$ cat src/rtl/token_drop_controller.sv
`default_nettype none
// ============================================================================
// Module   : token_drop_controller
// Purpose  : Connect-four drop sequencer: accepts column drops, writes the
//            board, then checks for a win or a full-board draw.
// Revision : 1.0 - initial release
// ============================================================================
module token_drop_controller #(
   parameter int COLS = 7,
   parameter int ROWS = 6
) (
   input  logic                     clk,
   input  logic                     rst,
   input  logic                     new_game,
   input  logic                     drop_valid,
   input  logic [2:0]               drop_col,
   output logic                     drop_ready,
   input  logic                     win_in,
   output logic [2*COLS*ROWS-1:0]   board,
   output logic [1:0]               player,
   output logic                     drop_done,
   output logic                     drop_err,
   output logic                     game_over,
   output logic [1:0]               winner
);

   localparam logic [5:0] c_cells = 6'(COLS*ROWS);
   localparam logic [2:0] c_cols  = 3'(COLS);
   localparam logic [2:0] c_rows  = 3'(ROWS);

   typedef enum logic [1:0] {
      S_IDLE  = 2'd0,
      S_WRITE = 2'd1,
      S_CHECK = 2'd2,
      S_OVER  = 2'd3
   } state_t;

   state_t             r_state;
   state_t             w_next_state;
   logic [3*COLS-1:0]  r_heights;
   logic [2:0]         r_col;
   logic [5:0]         r_moves;
   logic [2:0]         w_req_height;
   logic [2:0]         w_cur_height;
   logic [6:0]         w_bit_idx;
   logic               w_accept;
   logic               w_col_ok;

   // Height lookup for the requested column and for the captured column
   always_comb begin
      w_req_height = '0;
      w_cur_height = '0;
      for (int i = 0; i < COLS; i++) begin
         if (drop_col == 3'(i)) w_req_height = r_heights[3*i +: 3];
         if (r_col == 3'(i))    w_cur_height = r_heights[3*i +: 3];
      end
   end

   assign drop_ready = (r_state == S_IDLE);
   assign w_accept   = drop_valid && drop_ready && !new_game;
   assign w_col_ok   = (drop_col < c_cols) && (w_req_height < c_rows);
   assign w_bit_idx  = 7'(32'(r_col) * 12 + 32'(w_cur_height) * 2);

   always_comb begin
      w_next_state = r_state;
      if (new_game) begin
         w_next_state = S_IDLE;
      end else begin
         case (r_state)
            S_IDLE:  if (w_accept && w_col_ok) w_next_state = S_WRITE;
            S_WRITE: w_next_state = S_CHECK;
            S_CHECK: w_next_state = (win_in || r_moves == c_cells) ? S_OVER : S_IDLE;
            S_OVER:  w_next_state = S_OVER;
            default: w_next_state = S_IDLE;
         endcase
      end
   end

   always_ff @(posedge clk or posedge rst) begin
      if (rst) r_state <= S_IDLE;
      else     r_state <= w_next_state;
   end

   always_ff @(posedge clk or posedge rst) begin
      if (rst) begin
         board     <= '0;
         r_heights <= '0;
         r_moves   <= '0;
         r_col     <= '0;
         player    <= 2'b01;
         winner    <= 2'b00;
         game_over <= 1'b0;
         drop_done <= 1'b0;
         drop_err  <= 1'b0;
      end else begin
         drop_done <= 1'b0;
         drop_err  <= 1'b0;
         if (new_game) begin
            board     <= '0;
            r_heights <= '0;
            r_moves   <= '0;
            player    <= 2'b01;
            winner    <= 2'b00;
            game_over <= 1'b0;
         end else begin
            case (r_state)
               S_IDLE: begin
                  if (w_accept && w_col_ok)  r_col    <= drop_col;
                  if (w_accept && !w_col_ok) drop_err <= 1'b1;
               end
               S_WRITE: begin
                  if (w_cur_height < c_rows) begin
                     board[w_bit_idx +: 2] <= player;
                     r_moves               <= r_moves + 6'd1;
                  end
                  for (int i = 0; i < COLS; i++) begin
                     if (r_col == 3'(i) && w_cur_height < c_rows)
                        r_heights[3*i +: 3] <= w_cur_height + 3'd1;
                  end
               end
               S_CHECK: begin
                  drop_done <= 1'b1;
                  if (win_in) begin
                     game_over <= 1'b1;
                     winner    <= player;
                  end else if (r_moves == c_cells) begin
                     game_over <= 1'b1;
                     winner    <= 2'b00;
                  end else begin
                     player    <= (player == 2'b01) ? 2'b10 : 2'b01;
                  end
               end
               default: ;
            endcase
         end
      end
   end

endmodule
`default_nettype wire

$ cat config.mk
export PLATFORM = ihp-sg13g2
export DESIGN_NAME = token_drop_controller
export DESIGN_NICKNAME = d
export VERILOG_FILES = /design/src/rtl/token_drop_controller.sv
export SDC_FILE = /design/constraint.sdc
export NUM_CORES = 1
export LEC_CHECK = 0
export ABC_AREA = 1
export BUFFER_PORTS_ARGS = -buffer_cell sg13g2_buf_4
export CAP_MARGIN = 10
export CORE_ASPECT_RATIO = 1.4
export CORE_MARGIN = 22
export CORE_UTILIZATION = 30
export CTS_CLUSTER_SIZE = 5
export DETAILED_ROUTE_END_ITERATION = 7
export REMOVE_ABC_BUFFERS = 1
export SYNTH_ARGS = -nofsm -noshare
export SYNTH_HDL_FRONTEND = slang
export SYNTH_SLANG_ARGS = --single-unit
export TNS_END_PERCENT = 1
$ cat constraint.sdc
create_clock -name clk -period 4.8 [get_ports clk]
set_input_delay 1.44 -clock clk [delete_from_list [all_inputs] [get_ports clk]]
set_output_delay 1.44 -clock clk [all_outputs]
set_load 0.02 [all_outputs]
==> results by group, run 1 <==
Power and ir drop
  – Peak VDD IR: 0.00576 V
  – Total leakage power: 1630 nW
  – Power density over the cells: 261 nW/µm²

Clocking
  – Clk buf depth: 3
  – CTS tree: done
  – # hold bufs at CTS: 0
  – H-tree Lvls: 5
  – TritonCTS Buffers: 49
  – Worst-Skew Late Latency: 0.37 ns
  – Root buffer cell: buf_8
  – # resized after CTS: 0
  – Post-CTS Setup Inserts: 0
  – Clk sink count: 123
  – Reg clk slew, reported paths: 0.02 ns

Placed design
  – Port Buffers: 99
  – Setup WS pre-CTS: 1.94 ns
  – Routability cong.: 0.512
  – Placed cell count: 945
  – DP HPWL: 22600 µm

Global routing
  – All-Layer GR Usage: 6.32%
  – First-pass GRT wire length: 42500 µm
  – Number of global-route vias before repair: 6052
  – Initial antenna violation count: 0
  – Largest net degree at the start of global routing: 17
  – Grt total ovfl: 0

Cells and area
  – Post-layout util: 37.8%
  – Multi-input logic area: 5150 µm²
  – Commonest non-fill, non-tap cell in the layout: nand2_1
  – Total Nets Final: 1004
  – Register area: 6030 µm²
  – Area Growth Syn to Fin: 24.6%
  – Fillers: 2541
  – Number of antenna diodes: 0
  – Commonest non-fill, non-tap cells in the layout: nand2_1 (242), dfrbpq_1 (123), buf_4 (99)
  – Post-route insts no fill: 999
  – Share of layout cells above drive strength 1: 19.0%

Worst setup path
  – Worst r2r src: r_col[0]
  – Critical path endpoint: board[53]
  – Depth of the most critical reg-to-reg path: 16
  – Critical path class: flip-flop to flip-flop
  – R2r setup slk: 1.92 ns
  – Crit. Startpoint: r_col[0]
  – Crit Path Max Fanout: 8
  – Crit path capture type: flip-flop
  – CP Data Required Time: 5.04 ns
  – Critical path launch point type: flip-flop
  – R2r endpoint: board[53]
  – Arrival time worst endpoint: 3.11 ns

STA
  – Unrepaired setup endpoints after global routing: no
  – Max-fanout violation count: 1
  – Final period util: 60.0%
  – Setup TNS: 0 ns
  – Tightest slew margin relative to the limit: 83.5%
  – Final hold vios: 0
  – Final Max Slew Viols: 0
  – Max Freq: 347 MHz
  – Final worst slack: 1.92 ns
  – Worst Skew: 0.0106 ns
  – Worst Max-Slew Pin Slew: 0.414 ns
  – Final Setup Violations: 0
  – Crit path time final: 2.88 ns

Yosys
  – Avg Cell Area, Syn: 14.5 µm²
  – Sequential share of the synthesized area: 50.1%
  – Largest area contributor in the netlist: dfrbpq_1
  – Number of synthesis warnings: 1
  – Syn Std Cell Area: 12000 µm²
  – Synthesized flop and latch total: 123
  – Synth top area share: 50.1%
  – Mapped Cells: 828
  – Post-synthesis cell type count: 31
  – Synth area leaders: dfrbpq_1 (50%), nand2_1 (15%), o21ai_1 (6.7%)

Drt
  – Routed via count: 6130
  – Metal4 WL: 1370 µm
  – Routed Antenna Nets: 0
  – Routed WL: 28400 µm
  – Post-detailed-route wirelength per cell: 28.4 µm
  – DRT iter0 DRCs: 302
  – DRC Markers: 0
  – Drt first pass iters: 4
  – Metal2 Routed Length: 14700 µm
  – Detail Route Metal3 WL: 12300 µm
  – Post-DR vias/cell: 6.14

Job
  – Maxcap violations: 0

Die
  – Tap cells: 0
  – Core ar.: 39600 µm²
  – Rows: 62
  – Starting Density: 30.4%
  – Die area: 59900 µm²
  – Die X: 213 µm
  – IO Pins: 100
  – Die Ht: 281 µm

Status
  – Status: complete, but fails checks
  – Failing checks: fanout limit

Worst hold path
  – Hold crit path type: flip-flop to flip-flop
  – Worst hold start: board[82]
[sequential cells by signal, indices dropped and copies added, names as in the netlist]
| register | count |
|---|---|
| board | 84 |
| drop_done | 1 |
| drop_err | 1 |
| game_over | 1 |
| player | 2 |
| r_col | 3 |
| r_heights | 21 |
| r_moves | 6 |
| r_state | 2 |
| winner | 2 |
[per-layer routing]
| layer | up-vias | global-route usage (%) | share of wire (%) |
|---|---|---|---|
| Metal3 | 173 | 9.67 | 43 |
| Metal5 | - | 0 | 0.032 |
| Metal2 | 2828 | 16.1 | 52 |
| Metal4 | 5 | 0.197 | 4.8 |
| Metal1 | 3124 | - | - |
[power breakdown]
part | switching [mW] | internal, mW
clock network | 0.391 | 0.989
logic | 0.654 | 0.261
registers | 0.0620 | 1.55
total | 1.11 | 2.80
[synthesized netlist by cell type, drive strengths merged]
cell type  instances
buf               25
o21ai             89
xnor2              5
and3               1
mux2              13
nand2            261
and2               3
a21oi             11
nor4               6
a22oi              1
inv               82
nand3             60
nor2              77
nor2b             13
dfrbpq           123
nor3              32
nand4             15
nand2b             6
a21o               5
[stage by stage]
| step | power (mW) | hold WS [ns] | instance area, µm² |
|---|---|---|---|
| after global placement | 2.52 | 0.282 | 13400 |
| after detailed placement | 2.53 | 0.286 | 13400 |
| final | 3.91 | 0.291 | 15000 |
| after floorplan | 2.21 | 0.264 | 11700 |
| after global routing | 4.08 | 0.304 | 15000 |
| after CTS | 3.91 | 0.295 | 15000 |
[kinds of logic (layout without fill, tap and decap cells)]
kind of cell	Yosys count	after routing	synth area share [%]
AOI/OAI and AO/OA	106	106	8.26
buffers and inverters	107	278	7.00
and+or+nand+nor	474	474	32.0
xor gates and xnor gates	5	5	0.604
muxes	13	13	1.96
DFF	123	123	50.1
[worst max-delay path: stages, from the launching register on]
cell      delay (ns)
dfrbpq_1        0.29
buf_1           0.21
nor2_1          0.10
nand3_1         0.06
nand2_1         0.06
nor2_1          0.10
nand3_1         0.18
a21oi_2         0.16
xnor2_1         0.29
nand3_1         0.22
nand2_2         0.12
nor2_2          0.14
nor2_2          0.14
buf_1           0.21
buf_1           0.21
nand3_1         0.15
o21ai_1         0.12
[worst min-delay path by stage]
stage	end	cells after the start
2_1_floorplan	r_moves[5]	1
3_3_place_gp	r_moves[5]	1
3_5_place_dp	board[29]	2
4_1_cts	board[82]	2
5_1_grt	board[67]	2
6_report	board[82]	2
[final cells by class]
class | instances | share of cell area, %
Clock buffer | 49 | 10.0
Clock inverter | 5 | 0.182
Inverter | 82 | 3.45
Multi-Input combinational cell | 598 | 34.4
Sequential cell | 123 | 40.2
Timing Repair Buffer | 142 | 11.7
Note: power is estimated with default switching activity, not from simulation.
==> run 2, diff against run 1 <==
==> constraint.sdc (replaced) <==
create_clock -name clk -period 2.9 [get_ports clk]
set_input_delay 0.87 -clock clk [delete_from_list [all_inputs] [get_ports clk]]
set_output_delay 0.87 -clock clk [all_outputs]
set_load 0.02 [all_outputs]
==> run 2 against run 1 <==
  * The flow still finishes with violations (fanout limit)
  * First-iteration DRC count down 12%
  * Clock power rose by 67%
  * Clock skew up 0.015 ns
  * Critical path depth stayed put
  * Critical path type unchanged
  * Highest routed layer is now Metal4
  * Total power is 66% higher
==> results by group, run 2 (synthesis results as in run 1) <==
Global routing
  – Number of global-route vias before repair: 6200 (+2.4%)
  – GR Layer Usage Metal4: 0% (-0.20 points)
  – Global Route Metal3 Usage: 9.85% (+0.18 points)
  – Largest net degree at the start of global routing: 17 (unchanged)
  – Grt total ovfl: 0 (unchanged)
  – GR Util Metal2: 16.4% (+0.32 points)
  – GRT Max-Usage Layer: Metal2
  – Initial antenna violation count: 0 (unchanged)
  – All-Layer GR Usage: 6.40% (+0.079 points)
  – First-pass GRT wire length: 43300 µm (+2.0%)

Worst setup path
  – Crit path capture type: flip-flop
  – Critical path launch point type: flip-flop
  – Slowest stage delay, CP: 0.33 ns (+0.04 ns)
  – Worst path bufs/invs: 1 (-2)
  – Arrival time worst endpoint: 2.82 ns (-0.29 ns)
  – CP Cell Sequence: nor2_1 > nand3_1 > nand2_1 > nor2_1 > nand3_1 > a21oi_2 > xnor2_1 > nand2_1 > nand2_1 > nand2_2 > nor2_2 > buf_1 > nand2_1 > nor3_1 > nand2_1 > nand2_1
  – Critical path class: flip-flop to flip-flop
  – Cell with the largest stage delay on the worst path: dfrbpq_1
  – Critical path's most frequent cell: nand2_1
  – CP delay by family, top: simple AND/OR/NAND/NOR gates
  – Crit Path Max Fanout: 8 (unchanged)
  – CP Data Required Time: 3.14 ns (-1.90 ns)

Placed design
  – Port Buffers: 99 (unchanged)
  – Placed instance area: 13500 µm² (+0.47%)
  – DP HPWL: 22500 µm (-0.67%)
  – Routability cong.: 0.512 (about the same)
  – Setup WS pre-CTS: 0.334 ns (-1.60 ns)
  – Placed cell count: 953 (+0.85%)

Clocking
  – # resized after CTS: 0 (unchanged)
  – Worst-Skew Late Latency: 0.38 ns (about the same)
  – TritonCTS Buffers: 49 (unchanged)
  – # hold bufs at CTS: 0 (unchanged)
  – Root buffer cell: buf_8
  – H-tree Lvls: 5 (unchanged)
  – Reg clk slew, reported paths: 0.02 ns (about the same)
  – Clk buf depth: 3 (unchanged)
  – Post-CTS Setup Inserts: 0 (unchanged)
  – Clk sink count: 123 (unchanged)
  – CTS tree: done

STA
  – Final Setup Violations: 0 (unchanged)
  – Max-fanout violation count: 1 (unchanged)
  – Final worst slack: 0.317 ns (-1.60 ns)
  – Final Max Slew Viols: 0 (unchanged)
  – Final hold vios: 0 (unchanged)
  – Max Freq: 387 MHz (+11%)
  – Unrepaired setup endpoints after global routing: no
  – Crit path time final: 2.58 ns (-0.296 ns)
  – Worst Max-Slew Pin Slew: 0.352 ns (-0.0612 ns)
  – Worst Skew: 0.0255 ns (+0.0149 ns)
  – Final period util: 89.1% (+29 points)
  – Setup TNS: 0 ns (unchanged)
  – Tightest slew margin relative to the limit: 85.9% (+2.4 points)

Cells and area
  – Number of antenna diodes: 0 (unchanged)
  – Max FFs per register: 84 (unchanged)
  – Post-route insts no fill: 1007 (+0.80%)
  – Largest Register: board
  – Total Nets Final: 1012 (+0.80%)
  – Final instance area: 15000 µm² (+0.42%)
  – Share of layout cells above drive strength 1: 19.2% (+0.15 points)
  – Commonest non-fill, non-tap cells in the layout: nand2_1 (242), dfrbpq_1 (123), buf_4 (99)
  – Area Growth Syn to Fin: 25.1%
  – Commonest non-fill, non-tap cell in the layout: nand2_1
  – Largest registers: board (84), r_heights (21), r_moves (6)

Die
  – Core ar.: 39600 µm² (unchanged)
  – Tap cells: 0 (unchanged)
  – Die Ht: 281 µm (unchanged)
  – Die area: 59900 µm² (unchanged)
  – Die X: 213 µm (unchanged)
  – Rows: 62 (unchanged)
  – IO Pins: 100 (unchanged)
  – Starting Density: 30.4% (unchanged)

Drt
  – DRC Markers: 0 (unchanged)
  – Metal4 WL: 885 µm (-35%)
  – Routed via count: 6089 (-0.67%)
  – Detail Route Metal3 WL: 12300 µm (-0.34%)
  – Post-DR vias/cell: 6.05 (-1.5%)
  – Routed Antenna Nets: 0 (unchanged)
  – Routed WL: 28300 µm (-0.41%)
  – DRT iter0 DRCs: 267 (-12%)
  – Metal2 Routed Length: 15100 µm (+2.8%)
  – Post-detailed-route wirelength per cell: 28.1 µm (-1.2%)
  – Drt first pass iters: 5 (+1)

Power and ir drop
  – Total leakage power: 1630 nW (-0.15%)
  – Power density over the cells: 431 nW/µm² (+65%)
  – Final Power: 6.48 mW (+66%)
  – Peak VDD IR: 0.00750 V (+30%)

Status
  – Failing checks: fanout limit
  – Status: complete, but fails checks

Job
  – Maxcap violations: 0 (unchanged)

Worst hold path
  – Hold crit path type: flip-flop to flip-flop
run 2: cell count changes in the layout (fill, tap and decap cells not counted), sizes merged:
| cell | before | now |
|---|---|---|
| buf | 191 | 199 |
run 2: power by group:
part | internal, mW | switching, mW | total (mW)
sequential | 2.57 | 0.102 | 2.67
combinational | 0.438 | 1.07 | 1.51
clock | 1.64 | 0.658 | 2.30
total | 4.64 | 1.83 | 6.48
run 2: path summary, 6_finish.rpt:
kind / start / endpoint / slack, ns / depth (start not counted)
worst max register to register: r_col[0] / board[22] / 0.32 / 16
worst min-delay path: board[82] / board[82] / 0.29 / 2
worst max-delay path: r_col[0] / board[22] / 0.32 / 16
min in group asynchronous: rst / board[48] / 0.89 / 2
worst min register to register: board[82] / board[82] / 0.29 / 2
max in group asynchronous: rst / board[73] / 1.43 / 5
run 2: tightest hold or removal path, delay by kind of cell, from the launching register on:
| kind | cells | cell delay, ns |
|---|---|---|
| AOI/OAI and AO/OA | 1 | 0.04 |
| DFF | 1 | 0.17 |
| and+or+nand+nor | 1 | 0.04 |
run 2: layer usage:
metal,vias up,part of all wire (%)
Metal5,-,0
Metal4,0,3.1
Metal3,142,44
Metal2,2801,53
Metal1,3146,-
run 2: through the flow:
step	hold WS (ns)	utilization, %
2_1_floorplan	0.264	-
3_3_place_gp	0.277	34.1
3_5_place_dp	0.283	34.1
4_1_cts	0.291	38.0
5_1_grt	0.300	38.0
6_report	0.286	38.0
run 2: cell type report:
type,instances,area [µm²]
timing repair buffer,150,1810
inverter,82,517
multi-input combinational,598,5150
clock buffer,49,1500
clock inverter,5,27.2
sequential,123,6030
fill,2534,24600
==> run 3, diff against run 2 <==
--- a/config.mk
+++ b/config.mk
@@ -6,8 +6,8 @@
 export NUM_CORES = 1
 export LEC_CHECK = 0
 export ABC_AREA = 1
-export BUFFER_PORTS_ARGS = -buffer_cell sg13g2_buf_4
-export CAP_MARGIN = 10
+export BUFFER_PORTS_ARGS = -buffer_cell sg13g2_buf_1
+export CAP_MARGIN = 20
 export CORE_ASPECT_RATIO = 1.4
 export CORE_MARGIN = 22
 export CORE_UTILIZATION = 30
==> run 3 against run 2 <==
  * The flow still finishes with violations (fanout limit)
  * Largest cell class unchanged
  * Fmax is 0.94% lower
  * Sequential power is essentially flat
  * Utilization fell by 1.9 points
  * Flip-flop and latch count stayed put
  * Worst setup slack lost 0.025 ns
  * Clock power about the same
  * Via count barely moved
  * Clock skew is 0.017 ns lower
  * Sequential share of layout area increased by 2.1 points
  * Critical endpoint is now board[2]
  * Register-to-register slack got worse by 0.02 ns
  * Non-clock buffer count down 2
==> results by group, run 3 (synthesis results as in run 1) <==
Cells and area
  – Share of layout cells above drive strength 1: 9.35% (-9.8 points)
  – Max FFs per register: 84 (unchanged)
  – Area Growth Syn to Fin: 19.0%
  – Commonest non-fill, non-tap cell in the layout: nand2_1
  – Largest Register: board
  – Total Nets Final: 1010 (-0.20%)
  – Commonest non-fill, non-tap cells in the layout: nand2_1 (242), buf_1 (145), dfrbpq_1 (123)
  – Number of antenna diodes: 0 (unchanged)
  – Largest registers: board (84), r_heights (21), r_moves (6)
  – Final instance area: 14300 µm² (-4.9%)
  – Post-route insts no fill: 1005 (-0.20%)

Global routing
  – Initial antenna violation count: 0 (unchanged)
  – Grt total ovfl: 0 (unchanged)
  – Largest net degree at the start of global routing: 17 (unchanged)
  – All-Layer GR Usage: 6.35% (-0.050 points)
  – Number of global-route vias before repair: 6109 (-1.5%)
  – First-pass GRT wire length: 42700 µm (-1.4%)

Drt
  – Post-DR vias/cell: 6.06 (+0.18%)
  – DRT iter0 DRCs: 311 (+16%)
  – Highest routed layer: Metal5
  – Metal4 WL: 1140 µm (+29%)
  – DRC Markers: 0 (unchanged)
  – Post-detailed-route wirelength per cell: 28.1 µm (+0.19%)
  – Routed WL: 28300 µm (about the same)
  – Detail Route Metal3 WL: 12600 µm (+2.5%)
  – Routed Antenna Nets: 0 (unchanged)
  – Drt first pass iters: 4 (-1)
  – Metal2 Routed Length: 14500 µm (-3.9%)
  – Routed via count: 6088 (-0.016%)

Clocking
  – Clk buf depth: 3 (unchanged)
  – Worst-Skew Late Latency: 0.37 ns (about the same)
  – Root buffer cell: buf_8
  – H-tree Lvls: 5 (unchanged)
  – CTS tree: done
  – TritonCTS Buffers: 49 (unchanged)
  – # hold bufs at CTS: 0 (unchanged)
  – Post-CTS Setup Inserts: 0 (unchanged)
  – Reg clk slew, reported paths: 0.02 ns (about the same)
  – # resized after CTS: 0 (unchanged)
  – Clk sink count: 123 (unchanged)

Placed design
  – Routability cong.: 0.507 (-1.0%)
  – DP HPWL: 22700 µm (+1.2%)
  – Port Buffers: 99 (unchanged)
  – Placed instance area: 12800 µm² (-5.4%)
  – Placed cell count: 951 (-0.21%)

Die
  – Core ar.: 39600 µm² (unchanged)
  – Die Ht: 281 µm (unchanged)
  – IO Pins: 100 (unchanged)
  – Starting Density: 30.4% (unchanged)
  – Die X: 213 µm (unchanged)
  – Die area: 59900 µm² (unchanged)
  – Rows: 62 (unchanged)
  – Tap cells: 0 (unchanged)

STA
  – Worst Skew: 0.00815 ns (-0.0173 ns)
  – Worst Max-Slew Pin Slew: 0.367 ns (+0.0147 ns)
  – Final Max Slew Viols: 0 (unchanged)
  – Max Freq: 384 MHz (-0.94%)
  – Tightest slew margin relative to the limit: 85.4% (-0.59 points)
  – Crit path time final: 2.61 ns (+0.0246 ns)
  – Final period util: 89.9% (+0.85 points)
  – Hold_ws: 0.283 ns (-0.00373 ns)
  – Final Setup Violations: 0 (unchanged)
  – Final hold vios: 0 (unchanged)
  – Unrepaired setup endpoints after global routing: no
  – Max-fanout violation count: 1 (unchanged)

Worst setup path
  – Cell with the largest stage delay on the worst path: dfrbpq_1
  – Critical path's most frequent cell: nand3_1
  – Worst r2r src: r_col[0]
  – Crit. Startpoint: r_col[0]
  – Critical path launch point type: flip-flop
  – Critical path class: flip-flop to flip-flop
  – Slowest stage delay, CP: 0.34 ns (about the same)
  – R2r setup slk: 0.29 ns (-0.02 ns)
  – CP Data Required Time: 3.14 ns (about the same)
  – Depth of the most critical reg-to-reg path: 14 (-2)
  – Crit path capture type: flip-flop
  – CP Cell Sequence: nor2_1 > nand3_1 > nand2_1 > nor2_1 > nand3_1 > a21oi_2 > xnor2_1 > nand3_1 > nor2_1 > nor2_2 > buf_1 > buf_1 > nand3_1 > o21ai_1
  – Arrival time worst endpoint: 2.85 ns (+0.03 ns)
  – R2r endpoint: board[2]
  – Crit Path Max Fanout: 8 (unchanged)

Power and ir drop
  – Peak VDD IR: 0.0137 V (+83%)
  – Total leakage power: 1640 nW (+0.76%)
  – Power density over the cells: 449 nW/µm² (+4.2%)

Worst hold path
  – Worst hold start: board[58]
  – Hold Path End: board[58]
  – Hold Path Stages: 2 (unchanged)
  – Hold crit path type: flip-flop to flip-flop

Status
  – Failing checks: fanout limit
  – Status: complete, but fails checks

Job
  – Maxcap violations: 0 (unchanged)
==> run 3: cell count changes in the layout (fill, tap and decap cells not counted) <==
cell,before,now
buf_4,99,0
buf_1,48,145
==> run 3: routing by layer <==
layer	vias to the layer above	track usage, %
Metal1	3133	-
Metal2	2803	16.1
Metal3	149	9.88
Metal4	3	0.0438
Metal5	-	0
==> run 3: worst max-delay path, delay by kind of cell (launching register included) <==
family          cells  cell delay (ns)
compound gates      2             0.22
xor+xnor            1             0.29
buf+inv             2             0.35
flops               1             0.34
simple gates        9             1.29
==> run 3: worst max-delay path by stage <==
stage                            to  cells past startpoint  slack, ns
after global placement    board[50]                     14       0.36
after floorplan            board[0]                      1      -0.28
after detailed placement  board[74]                     14       0.29
after CTS                 board[50]                     14       0.29
after global routing       board[2]                     16      0.004
final                      board[2]                     14       0.29
==> run 3: area by class of cell <==
| class | count | area, µm² |
|---|---|---|
| repair buffers | 148 | 1080 |
| multi-input cells | 598 | 5150 |
| clock inverters | 5 | 27.2 |
| fillers | 2611 | 25300 |
| flip-flops and latches | 123 | 6030 |
| clock buffers | 49 | 1500 |
| inverters | 82 | 517 |
==> run 3: power breakdown <==
part	total (mW)	switching, mW	internal, mW
registers	2.66	0.0945	2.57
clock network	2.29	0.647	1.64
logic	1.48	1.08	0.394
==> run 3: metrics by stage <==
stage                     util, %  TNS [ns]  power [mW]  setup WS [ns]
after floorplan                 -    -34.86        3.66         -0.283
after global placement       32.3         0        4.12          0.356
after detailed placement     32.3         0        4.15          0.288
after CTS                    36.1         0        6.44          0.294
after global routing         36.1         0        6.71        0.00382
final                        36.1         0        6.42          0.293
